$ cat src/rtl/riscv_lsu_if.sv
// Data-memory bus between the load/store unit (master) and memory (slave).
// The request channel is valid/ready: mem_req stays high with mem_we/mem_addr/mem_wdata/mem_wstrb
// held stable until the cycle where mem_ready=1, and that cycle is the transfer; read data returns
// separately, qualified by mem_rvalid, in the transfer cycle or any later cycle.
interface riscv_lsu_if #(
  parameter int WORD_LENGTH = 32,
  parameter int ADDR_LENGTH = 32
);
  logic                     mem_req;
  logic                     mem_we;
  logic [ADDR_LENGTH-1:0]   mem_addr;
  logic [WORD_LENGTH-1:0]   mem_wdata;
  logic [3:0]               mem_wstrb;
  logic                     mem_ready;
  logic                     mem_rvalid;
  logic [WORD_LENGTH-1:0]   mem_rdata;

  modport master (
    output mem_req, mem_we, mem_addr, mem_wdata, mem_wstrb,
    input  mem_ready, mem_rvalid, mem_rdata
  );

  modport slave (
    input  mem_req, mem_we, mem_addr, mem_wdata, mem_wstrb,
    output mem_ready, mem_rvalid, mem_rdata
  );
endinterface

$ cat src/rtl/riscv_lsu.sv
// RV32I load/store unit: formats store lanes and strobes, aligns and extends loads,
// and stalls the pipeline while a data-memory transaction is outstanding.
module riscv_lsu #(
  parameter int WORD_LENGTH = 32,  // only 32 (four byte lanes) is meaningful
  parameter int ADDR_LENGTH = 32
) (
  input  logic                   clk,
  input  logic                   rst,
  input  logic                   req_valid,
  input  logic                   req_we,
  input  logic [2:0]             funct3,
  input  logic [ADDR_LENGTH-1:0] addr,
  input  logic [WORD_LENGTH-1:0] wdata,
  output logic                   stall,
  output logic                   done,
  output logic [WORD_LENGTH-1:0] load_data,
  output logic                   load_valid,
  output logic                   fault,
  riscv_lsu_if.master            mem,
  output logic [1:0]             dbg_state
);

  typedef enum logic [1:0] {
    IDLE   = 2'd0,
    REQ    = 2'd1,
    WAIT_R = 2'd2,
    DONE   = 2'd3
  } state_t;

  state_t     state;
  logic       op_we;
  logic [2:0] op_funct3;
  logic [1:0] op_off;

  logic                   legal;
  logic [WORD_LENGTH-1:0] fmt_wdata;
  logic [3:0]             fmt_wstrb;

  assign dbg_state = state;

  always_comb begin
    legal = 1'b0;
    case (funct3)
      3'b000, 3'b100: legal = 1'b1;
      3'b001, 3'b101: legal = ~addr[0];
      3'b010:         legal = (addr[1:0] == 2'b00);
      default:        legal = 1'b0;
    endcase
  end

  // Loads present an all-zero strobe and data so the bus never sees stale lanes.
  always_comb begin
    fmt_wdata = '0;
    fmt_wstrb = 4'b0000;
    if (req_we) begin
      case (funct3[1:0])
        2'b00: begin
          fmt_wdata = {4{wdata[7:0]}};
          fmt_wstrb = 4'b0001 << addr[1:0];
        end
        2'b01: begin
          fmt_wdata = {2{wdata[15:0]}};
          fmt_wstrb = addr[1] ? 4'b1100 : 4'b0011;
        end
        default: begin
          fmt_wdata = wdata;
          fmt_wstrb = 4'b1111;
        end
      endcase
    end
  end

  always_comb begin
    stall = (state == REQ) || (state == WAIT_R) || ((state == IDLE) && req_valid);
  end

  function automatic logic [WORD_LENGTH-1:0] extract(
    input logic [2:0]             f3,
    input logic [1:0]             off,
    input logic [WORD_LENGTH-1:0] rd
  );
    logic [7:0]  b;
    logic [15:0] h;
    case (off)
      2'd0:    b = rd[7:0];
      2'd1:    b = rd[15:8];
      2'd2:    b = rd[23:16];
      default: b = rd[31:24];
    endcase
    h = off[1] ? rd[31:16] : rd[15:0];
    case (f3)
      3'b000:  extract = {{24{b[7]}}, b};
      3'b100:  extract = {24'd0, b};
      3'b001:  extract = {{16{h[15]}}, h};
      3'b101:  extract = {16'd0, h};
      default: extract = rd;
    endcase
  endfunction

  always_ff @(posedge clk or posedge rst) begin
    if (rst) begin
      state         <= IDLE;
      op_we         <= 1'b0;
      op_funct3     <= 3'b000;
      op_off        <= 2'b00;
      done          <= 1'b0;
      fault         <= 1'b0;
      load_valid    <= 1'b0;
      load_data     <= '0;
      mem.mem_req   <= 1'b0;
      mem.mem_we    <= 1'b0;
      mem.mem_addr  <= '0;
      mem.mem_wdata <= '0;
      mem.mem_wstrb <= 4'b0000;
    end else begin
      done       <= 1'b0;
      fault      <= 1'b0;
      load_valid <= 1'b0;
      case (state)
        IDLE: begin
          if (req_valid) begin
            if (legal) begin
              op_we         <= req_we;
              op_funct3     <= funct3;
              op_off        <= addr[1:0];
              mem.mem_req   <= 1'b1;
              mem.mem_we    <= req_we;
              mem.mem_addr  <= {addr[ADDR_LENGTH-1:2], 2'b00};
              mem.mem_wdata <= fmt_wdata;
              mem.mem_wstrb <= fmt_wstrb;
              state         <= REQ;
            end else begin
              fault <= 1'b1;
            end
          end
        end
        REQ: begin
          if (mem.mem_ready) begin
            mem.mem_req <= 1'b0;
            if (op_we) begin
              done  <= 1'b1;
              state <= DONE;
            end else if (mem.mem_rvalid) begin
              load_data  <= extract(op_funct3, op_off, mem.mem_rdata);
              done       <= 1'b1;
              load_valid <= 1'b1;
              state      <= DONE;
            end else begin
              state <= WAIT_R;
            end
          end
        end
        WAIT_R: begin
          if (mem.mem_rvalid) begin
            load_data  <= extract(op_funct3, op_off, mem.mem_rdata);
            done       <= 1'b1;
            load_valid <= 1'b1;
            state      <= DONE;
          end
        end
        default: begin
          state <= IDLE;
        end
      endcase
    end
  end

endmodule

$ cat src/flat_wrapper.sv
// flat-port wrapper written by rule: the top's interface ports become plain ports
module riscv_lsu_flat 
#(
  parameter int WORD_LENGTH = 32,                                            
  parameter int ADDR_LENGTH = 32
)
  (clk, rst, req_valid, req_we, funct3, addr, wdata, stall, done, load_data, load_valid, fault, dbg_state, mem_mem_req, mem_mem_we, mem_mem_addr, mem_mem_wdata, mem_mem_wstrb, mem_mem_ready, mem_mem_rvalid, mem_mem_rdata);
  riscv_lsu_if #(.WORD_LENGTH(WORD_LENGTH), .ADDR_LENGTH(ADDR_LENGTH)) mem_i ();
  input  logic clk;
  input  logic rst;
  input  logic req_valid;
  input  logic req_we;
  input  logic [2:0] funct3;
  input  logic [ADDR_LENGTH-1:0] addr;
  input  logic [WORD_LENGTH-1:0] wdata;
  output logic stall;
  output logic done;
  output logic [WORD_LENGTH-1:0] load_data;
  output logic load_valid;
  output logic fault;
  output logic [1:0] dbg_state;
  output wire logic [$bits(mem_i.mem_req)-1:0] mem_mem_req;
  output wire logic [$bits(mem_i.mem_we)-1:0] mem_mem_we;
  output wire logic [$bits(mem_i.mem_addr)-1:0] mem_mem_addr;
  output wire logic [$bits(mem_i.mem_wdata)-1:0] mem_mem_wdata;
  output wire logic [$bits(mem_i.mem_wstrb)-1:0] mem_mem_wstrb;
  input wire logic [$bits(mem_i.mem_ready)-1:0] mem_mem_ready;
  input wire logic [$bits(mem_i.mem_rvalid)-1:0] mem_mem_rvalid;
  input wire logic [$bits(mem_i.mem_rdata)-1:0] mem_mem_rdata;
  assign mem_mem_req = mem_i.mem_req;
  assign mem_mem_we = mem_i.mem_we;
  assign mem_mem_addr = mem_i.mem_addr;
  assign mem_mem_wdata = mem_i.mem_wdata;
  assign mem_mem_wstrb = mem_i.mem_wstrb;
  assign mem_i.mem_ready = mem_mem_ready;
  assign mem_i.mem_rvalid = mem_mem_rvalid;
  assign mem_i.mem_rdata = mem_mem_rdata;
  riscv_lsu #(.WORD_LENGTH(WORD_LENGTH), .ADDR_LENGTH(ADDR_LENGTH)) u_core (.clk(clk), .rst(rst), .req_valid(req_valid), .req_we(req_we), .funct3(funct3), .addr(addr), .wdata(wdata), .stall(stall), .done(done), .load_data(load_data), .load_valid(load_valid), .fault(fault), .mem(mem_i), .dbg_state(dbg_state));
endmodule
$ cat config.mk
export PLATFORM = asap7
export DESIGN_NAME = riscv_lsu_flat
export DESIGN_NICKNAME = d
export VERILOG_FILES = /design/src/rtl/riscv_lsu_if.sv /design/src/rtl/riscv_lsu.sv /design/src/flat_wrapper.sv
export SDC_FILE = /design/constraint.sdc
export NUM_CORES = 1
export LEC_CHECK = 0
export ABC_AREA = 0
export BUFFER_PORTS_ARGS = -buffer_cell BUFx2_ASAP7_75t_R
export CAP_MARGIN = 30
export CORE_MARGIN = 1
export CORE_UTILIZATION = 53
export CORNER = BC
export CTS_CLUSTER_SIZE = 16
export DETAILED_ROUTE_END_ITERATION = 10
export GPL_ROUTABILITY_DRIVEN = 0
export PLACE_DENSITY = 0.8
export SYNTH_ARGS = -nofsm -noshare
export SYNTH_HDL_FRONTEND = slang
export SYNTH_SLANG_ARGS = --single-unit
$ cat constraint.sdc
# times in ps, capacitances in fF
create_clock -name clk -period 285 [get_ports clk]
set_clock_uncertainty 15 [all_clocks]
set_input_delay 28.5 -clock clk [delete_from_list [all_inputs] [get_ports clk]]
set_output_delay 28.5 -clock clk [all_outputs]
set_load 1 [all_outputs]
==> impl_metrics.tcl, run 1 <==
set metrics [dict create \
    endpoint "u_core.load_data[17]$_DFFE_PP0P_" \
    clk_pin_slew_ps 24 \
    slew_headroom_pct 64.7 \
    ys_warn_count 1 \
    ioPinCount 213 \
    dieArea_um2 213 \
    antenna_cells 0 \
    setup_tns_ps 0 \
    final_core_util_pct 77.9 \
    start_util_pct 53.9 \
    cts_tree "built" \
    numCtsBuffers 9 \
    timing.rr.start "u_core.dbg_state[1]$_DFFE_PP0P_" \
    dr_wl_m4_um 343 \
    post_drt_wl_per_cell_um 2.00 \
    overflow 0 \
    synthTopCellsByArea "DFFASRHQNx1 50%, AO21x1 9.2%, OA21x2 6.6%" \
    tightest_slew_ps 113 \
    htree_levels 3 \
    final_nets 1208 \
    r2r_cells 6 \
    outcome "finished clean" \
    fin_cells 1200 \
    clock_path_buffers 2 \
    yosys_register_bits 110 \
    cts_setup_buffers 0 \
    dp_hpwl_um 1620 \
    yosysSeqAreaShare_pct 49.7 \
    ir_drop_mv 6.86 \
    netlist.area_leader.share_pct 49.7 \
    grt_start_max_net_pins 54 \
    synth_largest_area_cell "DFFASRHQNx1" \
    fp.coreArea_um2 156 \
    cp_max_fo 21 \
    drc 0 \
    clkSinkCount 110 \
    m3_length_um 1230 \
    cap_viol_max_count 0 \
    finalMaxSlewViolations 0 \
    portBuffers 210 \
    crit_path_end_kind "flop" \
    cp.required_ps 316 \
    ys_async_sr_fraction_pct 100 \
    fmax_mhz 4100 \
    grtUsageTotal_pct 13.6 \
    finalSetupViolCount 0 \
    area_growth_pct 44.4 \
    syn_inst 599 \
    rrSetupSlack_ps 41 \
    grt_pass1_wl_um 3700 \
    critPathKind "reg -> reg" \
    synth.distinct_cells 31 \
    power_w 0.00311 \
    ctsRootBufferMaster "BUFx4" \
    avgSynthCellArea_um2 0.140 \
    cts_hold_buf 196 \
    drive_above_1_share_pct 52.0 \
    first_global_vias 7675 \
    postPlaceCellArea_um2 105 \
    via_per_inst 6.54 \
    dp.cells 981 \
    wl_m2_um 706 \
    p_per_area_mw_per_mm2 25600 \
    cts_resized 0 \
    die_w_um 14.6 \
    synth_commonest_cells "113 x INVx1, 110 x DFFASRHQNx1, 88 x AO21x1" \
    die_y_um 14.6 \
    vias 7853 \
    crit_path_start_kind "flop" \
    drt_iter0_markers 198 \
    ys.flop_type "DFFASRHQNx1" \
    p_leak_nw 58.7 \
    wl_um 2400 \
    yosys.cell_count.top_type "INVx1" \
    synth_area_um2 83.9 \
    ant_nets 0 \
    hp-class "in -> reg" \
    finalCritPeriodShare_pct 85.6 \
    reg2reg_to "u_core.load_data[17]$_DFFE_PP0P_" \
    cp.arrival_ps 275 \
    hold_viol 0 \
    dr.pass1.iters 4 \
    fillers 710 \
    clkLatencyLatePin_ps 49 \
    design_area_um2 121 \
    rows 46 \
    finalCriticalPeriod_ps 244 \
    grt_setup_unrepaired "no" \
    crit_start "u_core.dbg_state[1]$_DFFE_PP0P_" \
]
## per-stage QoR
step,hold slack [ps],setup WS (ps)
6_report,3.31,41.1
4_1_cts,0.182,43.9
2_1_floorplan,15.1,38.5
5_1_grt,0.259,32.2
3_3_place_gp,23.4,53.2
3_5_place_dp,23.3,47.7
## flip-flops by register name, summed over array words and instances (netlist names), 2 cells and up
signal and cells:
u_core.dbg_state 2, u_core.load_data 32, u_core.mem.mem_addr 30, u_core.mem.mem_wdata 32, u_core.mem.mem_wstrb 4, u_core.op_funct3 3
u_core.op_off 2
## metal layers
layer / share of wire (%) / up-vias / GRT usage [%]
M7: 0 / - / 0
M6: 0 / 0 / 0
M5: 5.1 / 0 / 5.03
M4: 14 / 134 / 4.19
M3: 51 / 743 / 29.1
M2: 29 / 4088 / 28.2
M1: - / 2888 / -
## critical path: stages, from the launching register on
cell         delay [ps]
DFFASRHQNx1          68
INVx4                11
AND2x4               17
OAI21x1              14
INVx2                25
OA211x2              57
OR3x1                27
## cell type report
| type | instances | area, µm² | share of cell area (%) |
|---|---|---|---|
| tie | 112 | 4.90 | 4.04 |
| tap | 92 | 2.68 | 2.21 |
| clock buffer | 14 | 1.55 | 1.28 |
| inverter | 116 | 5.18 | 4.27 |
| timing repair buffer | 425 | 31.4 | 25.9 |
| clock inverter | 2 | 0.175 | 0.144 |
| sequential | 110 | 41.7 | 34.4 |
| multi-input combinational | 329 | 33.6 | 27.7 |
## power breakdown
part           leakage (nW)  switching [W]  total, W  internal (W)
combinational          44.6       0.000757   0.00167      0.000914
sequential             12.7       0.000134   0.00111      0.000977
clock                  1.33       0.000191  0.000324      0.000133
total                  58.7        0.00108   0.00311       0.00202
## logic make-up (layout without fill, tap and decap cells)
kind of cell | after synthesis | after routing | share of synthesized area [%]
compound gates | 213 | 213 | 27.8
buf+inv | 158 | 557 | 10.2
other cells | 2 | 112 | 0.104
flops | 110 | 110 | 49.7
simple gates | 116 | 116 | 12.3
## worst min path at each step
stage	startpoint	to	depth (start not counted)
3_3_place_gp	u_core.load_data[9]$_DFFE_PP0P_	u_core.load_data[9]$_DFFE_PP0P_	1
5_1_grt	wdata[1]	u_core.mem.mem_wdata[9]$_DFFE_PP0P_	4
6_report	wdata[1]	u_core.mem.mem_wdata[9]$_DFFE_PP0P_	4
4_1_cts	wdata[6]	u_core.mem.mem_wdata[6]$_DFFE_PP0P_	4
2_1_floorplan	mem_mem_ready	u_core.done$_DFF_PP0_	1
3_5_place_dp	u_core.load_data[12]$_DFFE_PP0P_	u_core.load_data[12]$_DFFE_PP0P_	1
## layout by cell type (no fill, tap or decap)
cell	synthesis	layout
BUFx4	0	9
AOI221x1	7	7
BUFx12	0	1
AO21x1	88	88
AOI22x1	11	11
AO32x1	2	2
BUFx3	1	8
AOI211x1	2	2
AO22x1	30	30
OR5x1	1	1
AND2x2	48	48
AO222x2	6	6
NOR2x1	1	1
INVx4	1	3
AND3x1	21	21
BUFx6f	4	4
OR2x2	11	11
INVx1	113	112
DFFASRHQNx1	110	110
OR3x1	17	17
INVx3	1	1
OR4x1	2	2
INVx2	1	2
BUFx2	37	416
AND4x1	2	2
AND2x4	1	1
NAND2x1	12	12
AOI21x1	1	1
OA21x2	54	54
OAI21x1	1	1
TIEHIx1	1	110
TIELOx1	1	2
BUFx8	0	1
OA211x2	11	11
Note: power is estimated with default switching activity, not from simulation.
==> inputs of run 2 (changes only) <==
CORE_MARGIN = default   (was 1)
TNS_END_PERCENT = 1   (was default)
clock period = 230 ps   (was 285 ps; I/O delays follow)
==> impl_metrics.tcl, run 2 (same netlist as run 1, synthesis figures left out) <==
set metrics [dict create \
    ioPinCount 213 \
    numCtsBuffers 9 \
    dp_hpwl_um 1610 \
    hold_viol 0 \
    clkSinkCount 110 \
    vias 8172 \
    clock_path_buffers 2 \
    finalCritPeriodShare_pct 97.0 \
    regArea_um2 41.7 \
    cp.arrival_ps 246 \
    area_growth_pct 49.5 \
    mostFrequentLayoutCells "451 x BUFx2, 112 x INVx1, 110 x DFFASRHQNx1, 110 x TIEHIx1, 88 x AO21x1" \
    clk_pin_slew_ps 22 \
    fp.coreArea_um2 156 \
    final_nets 1257 \
    antenna_cells 0 \
    p_sw_w 0.00136 \
    wl_um 2510 \
    ir_drop_mv 7.96 \
    seqPwrFrac_pct 34.2 \
    outcome "finished clean" \
    slew_headroom_pct 69.7 \
    p_leak_nw 62.0 \
    grt_setup_unrepaired "no" \
    post_drt_wl_per_cell_um 2.01 \
    cts_tree "built" \
    setup_tns_ps 0 \
    cts_resized 0 \
    dieArea_um2 213 \
    cp_max_fo 9 \
    combinationalPowerShare_pct 54.5 \
    via_per_inst 6.54 \
    finalMaxSlewViolations 0 \
    pwr-share-clk_pct 11.3 \
    p_per_area_mw_per_mm2 31800 \
    multi_input_area_um2 33.6 \
    ctsRootBufferMaster "BUFx4" \
    htree_levels 3 \
    ant_nets 0 \
    clkLatencyLatePin_ps 50 \
    switching_share_pct 34.1 \
    fillers 652 \
    finalSetupViolCount 0 \
    portBuffers 210 \
    p_int_w 0.00263 \
    grtUsageTotal_pct 13.9 \
    cp.required_ps 253 \
    dr_wl_m4_um 374 \
    final_common_cell "BUFx2" \
    largestRegisters "u_core.load_data: 32 flops, u_core.mem.mem_wdata: 32 flops, u_core.mem.mem_addr: 30 flops" \
    die_y_um 14.6 \
    grt_pass1_wl_um 3780 \
    critPathKind "reg -> reg" \
    hp-class "in -> reg" \
    wl_m2_um 724 \
    dr.pass1.iters 4 \
    drive_above_1_share_pct 54.0 \
    finalCriticalPeriod_ps 223 \
    grt_start_max_net_pins 45 \
    start_util_pct 53.9 \
    die_w_um 14.6 \
    power_w 0.00399 \
    crit_path_start_kind "flop" \
    fmax_mhz 4480 \
    m3_length_um 1270 \
    overflow 0 \
    drc 0 \
    rows 46 \
    crit_path_end_kind "flop" \
    first_global_vias 7798 \
    drt_iter0_markers 260 \
    tightest_slew_ps 97.0 \
    cap_viol_max_count 0 \
]
-- run 2: cell types whose count changed in the layout (fill, tap and decap cells not counted) --
cell,delta
BUFx3,+9
BUFx8,+2
BUFx2,+35
BUFx6f,+3
INVx4,-1
BUFx12,+1
-- run 2: metrics by stage --
step                      util [%]  cells  setup slack [ps]  hold WS [ps]  instance area [µm²]
after global routing          80.6   1249              3.27         0.308                  125
after detailed placement      68.1    993              20.2          23.6                  106
final                         80.6   1249              6.82          1.83                  125
after CTS                     78.9   1212              12.6         -12.3                  123
after global placement        68.1    993              23.3          23.5                  106
after floorplan                  -    709              22.7          9.64                 88.8
-- run 2: path summary, 6_finish.rpt --
check | startpoint | to | slack (ps) | depth (start not counted)
hold / removal | addr[1] | u_core.mem.mem_wstrb[3]$_DFFE_PP0P_ | 2 | 4
min in group asynchronous | rst | u_core.mem.mem_wstrb[1]$_DFFE_PP0P_ | 6 | 5
setup / recovery | u_core.op_off[1]$_DFFE_PP0P_ | u_core.load_data[12]$_DFFE_PP0P_ | 7 | 8
max in group asynchronous | rst | u_core.fault$_DFF_PP0_ | 133 | 6
setup reg to reg | u_core.op_off[1]$_DFFE_PP0P_ | u_core.load_data[12]$_DFFE_PP0P_ | 7 | 8
hold reg to reg | u_core.load_data[9]$_DFFE_PP0P_ | u_core.load_data[9]$_DFFE_PP0P_ | 24 | 1
-- run 2: layout make-up --
cell class	count	share of cell area, %
tie cells	112	3.90
clock inverters	1	0.0697
flip-flops and latches	110	33.2
inverters	116	4.13
well taps	92	2.14
repair buffers	474	28.1
multi-input cells	329	26.8
clock buffers	15	1.58
-- run 2: power groups by stage --
| stage | clock network [W] | registers, W | logic (W) |
|---|---|---|---|
| final | 0.000451 | 0.00137 | 0.00218 |
| after CTS | 0.000452 | 0.00136 | 0.00212 |
| after floorplan | 0 | 0.00136 | 0.00133 |
| after global routing | 0.000471 | 0.00138 | 0.00226 |
| after detailed placement | 0 | 0.00139 | 0.00187 |
| after global placement | 0 | 0.00138 | 0.00185 |
-- run 2: layer usage --
| layer | part of all wire [%] | vias to the layer above | global-route usage [%] |
|---|---|---|---|
| M6 | 0 | 0 | 0 |
| M3 | 50 | 838 | 29.0 |
| M2 | 29 | 4192 | 29.7 |
| M7 | 0 | - | 0 |
| M5 | 5.7 | 0 | 5.28 |
| M1 | - | 2986 | - |
| M4 | 15 | 156 | 4.15 |
-- run 2: what timing repair did --
item,CTS,global route
hold endpoints to repair,129,26
endpoints found under the setup margin,0,0
hold buffers,203,37
setup buffers,0,0
-- run 2: worst max-delay path, cell delays in order (launching register included) --
cell and delay, ps:
DFFASRHQNx1 52, INVx1 24, BUFx3 23, AND2x2 22, AO21x1 19, AOI22x1 10, BUFx2 18, AOI22x1 10
BUFx2 17
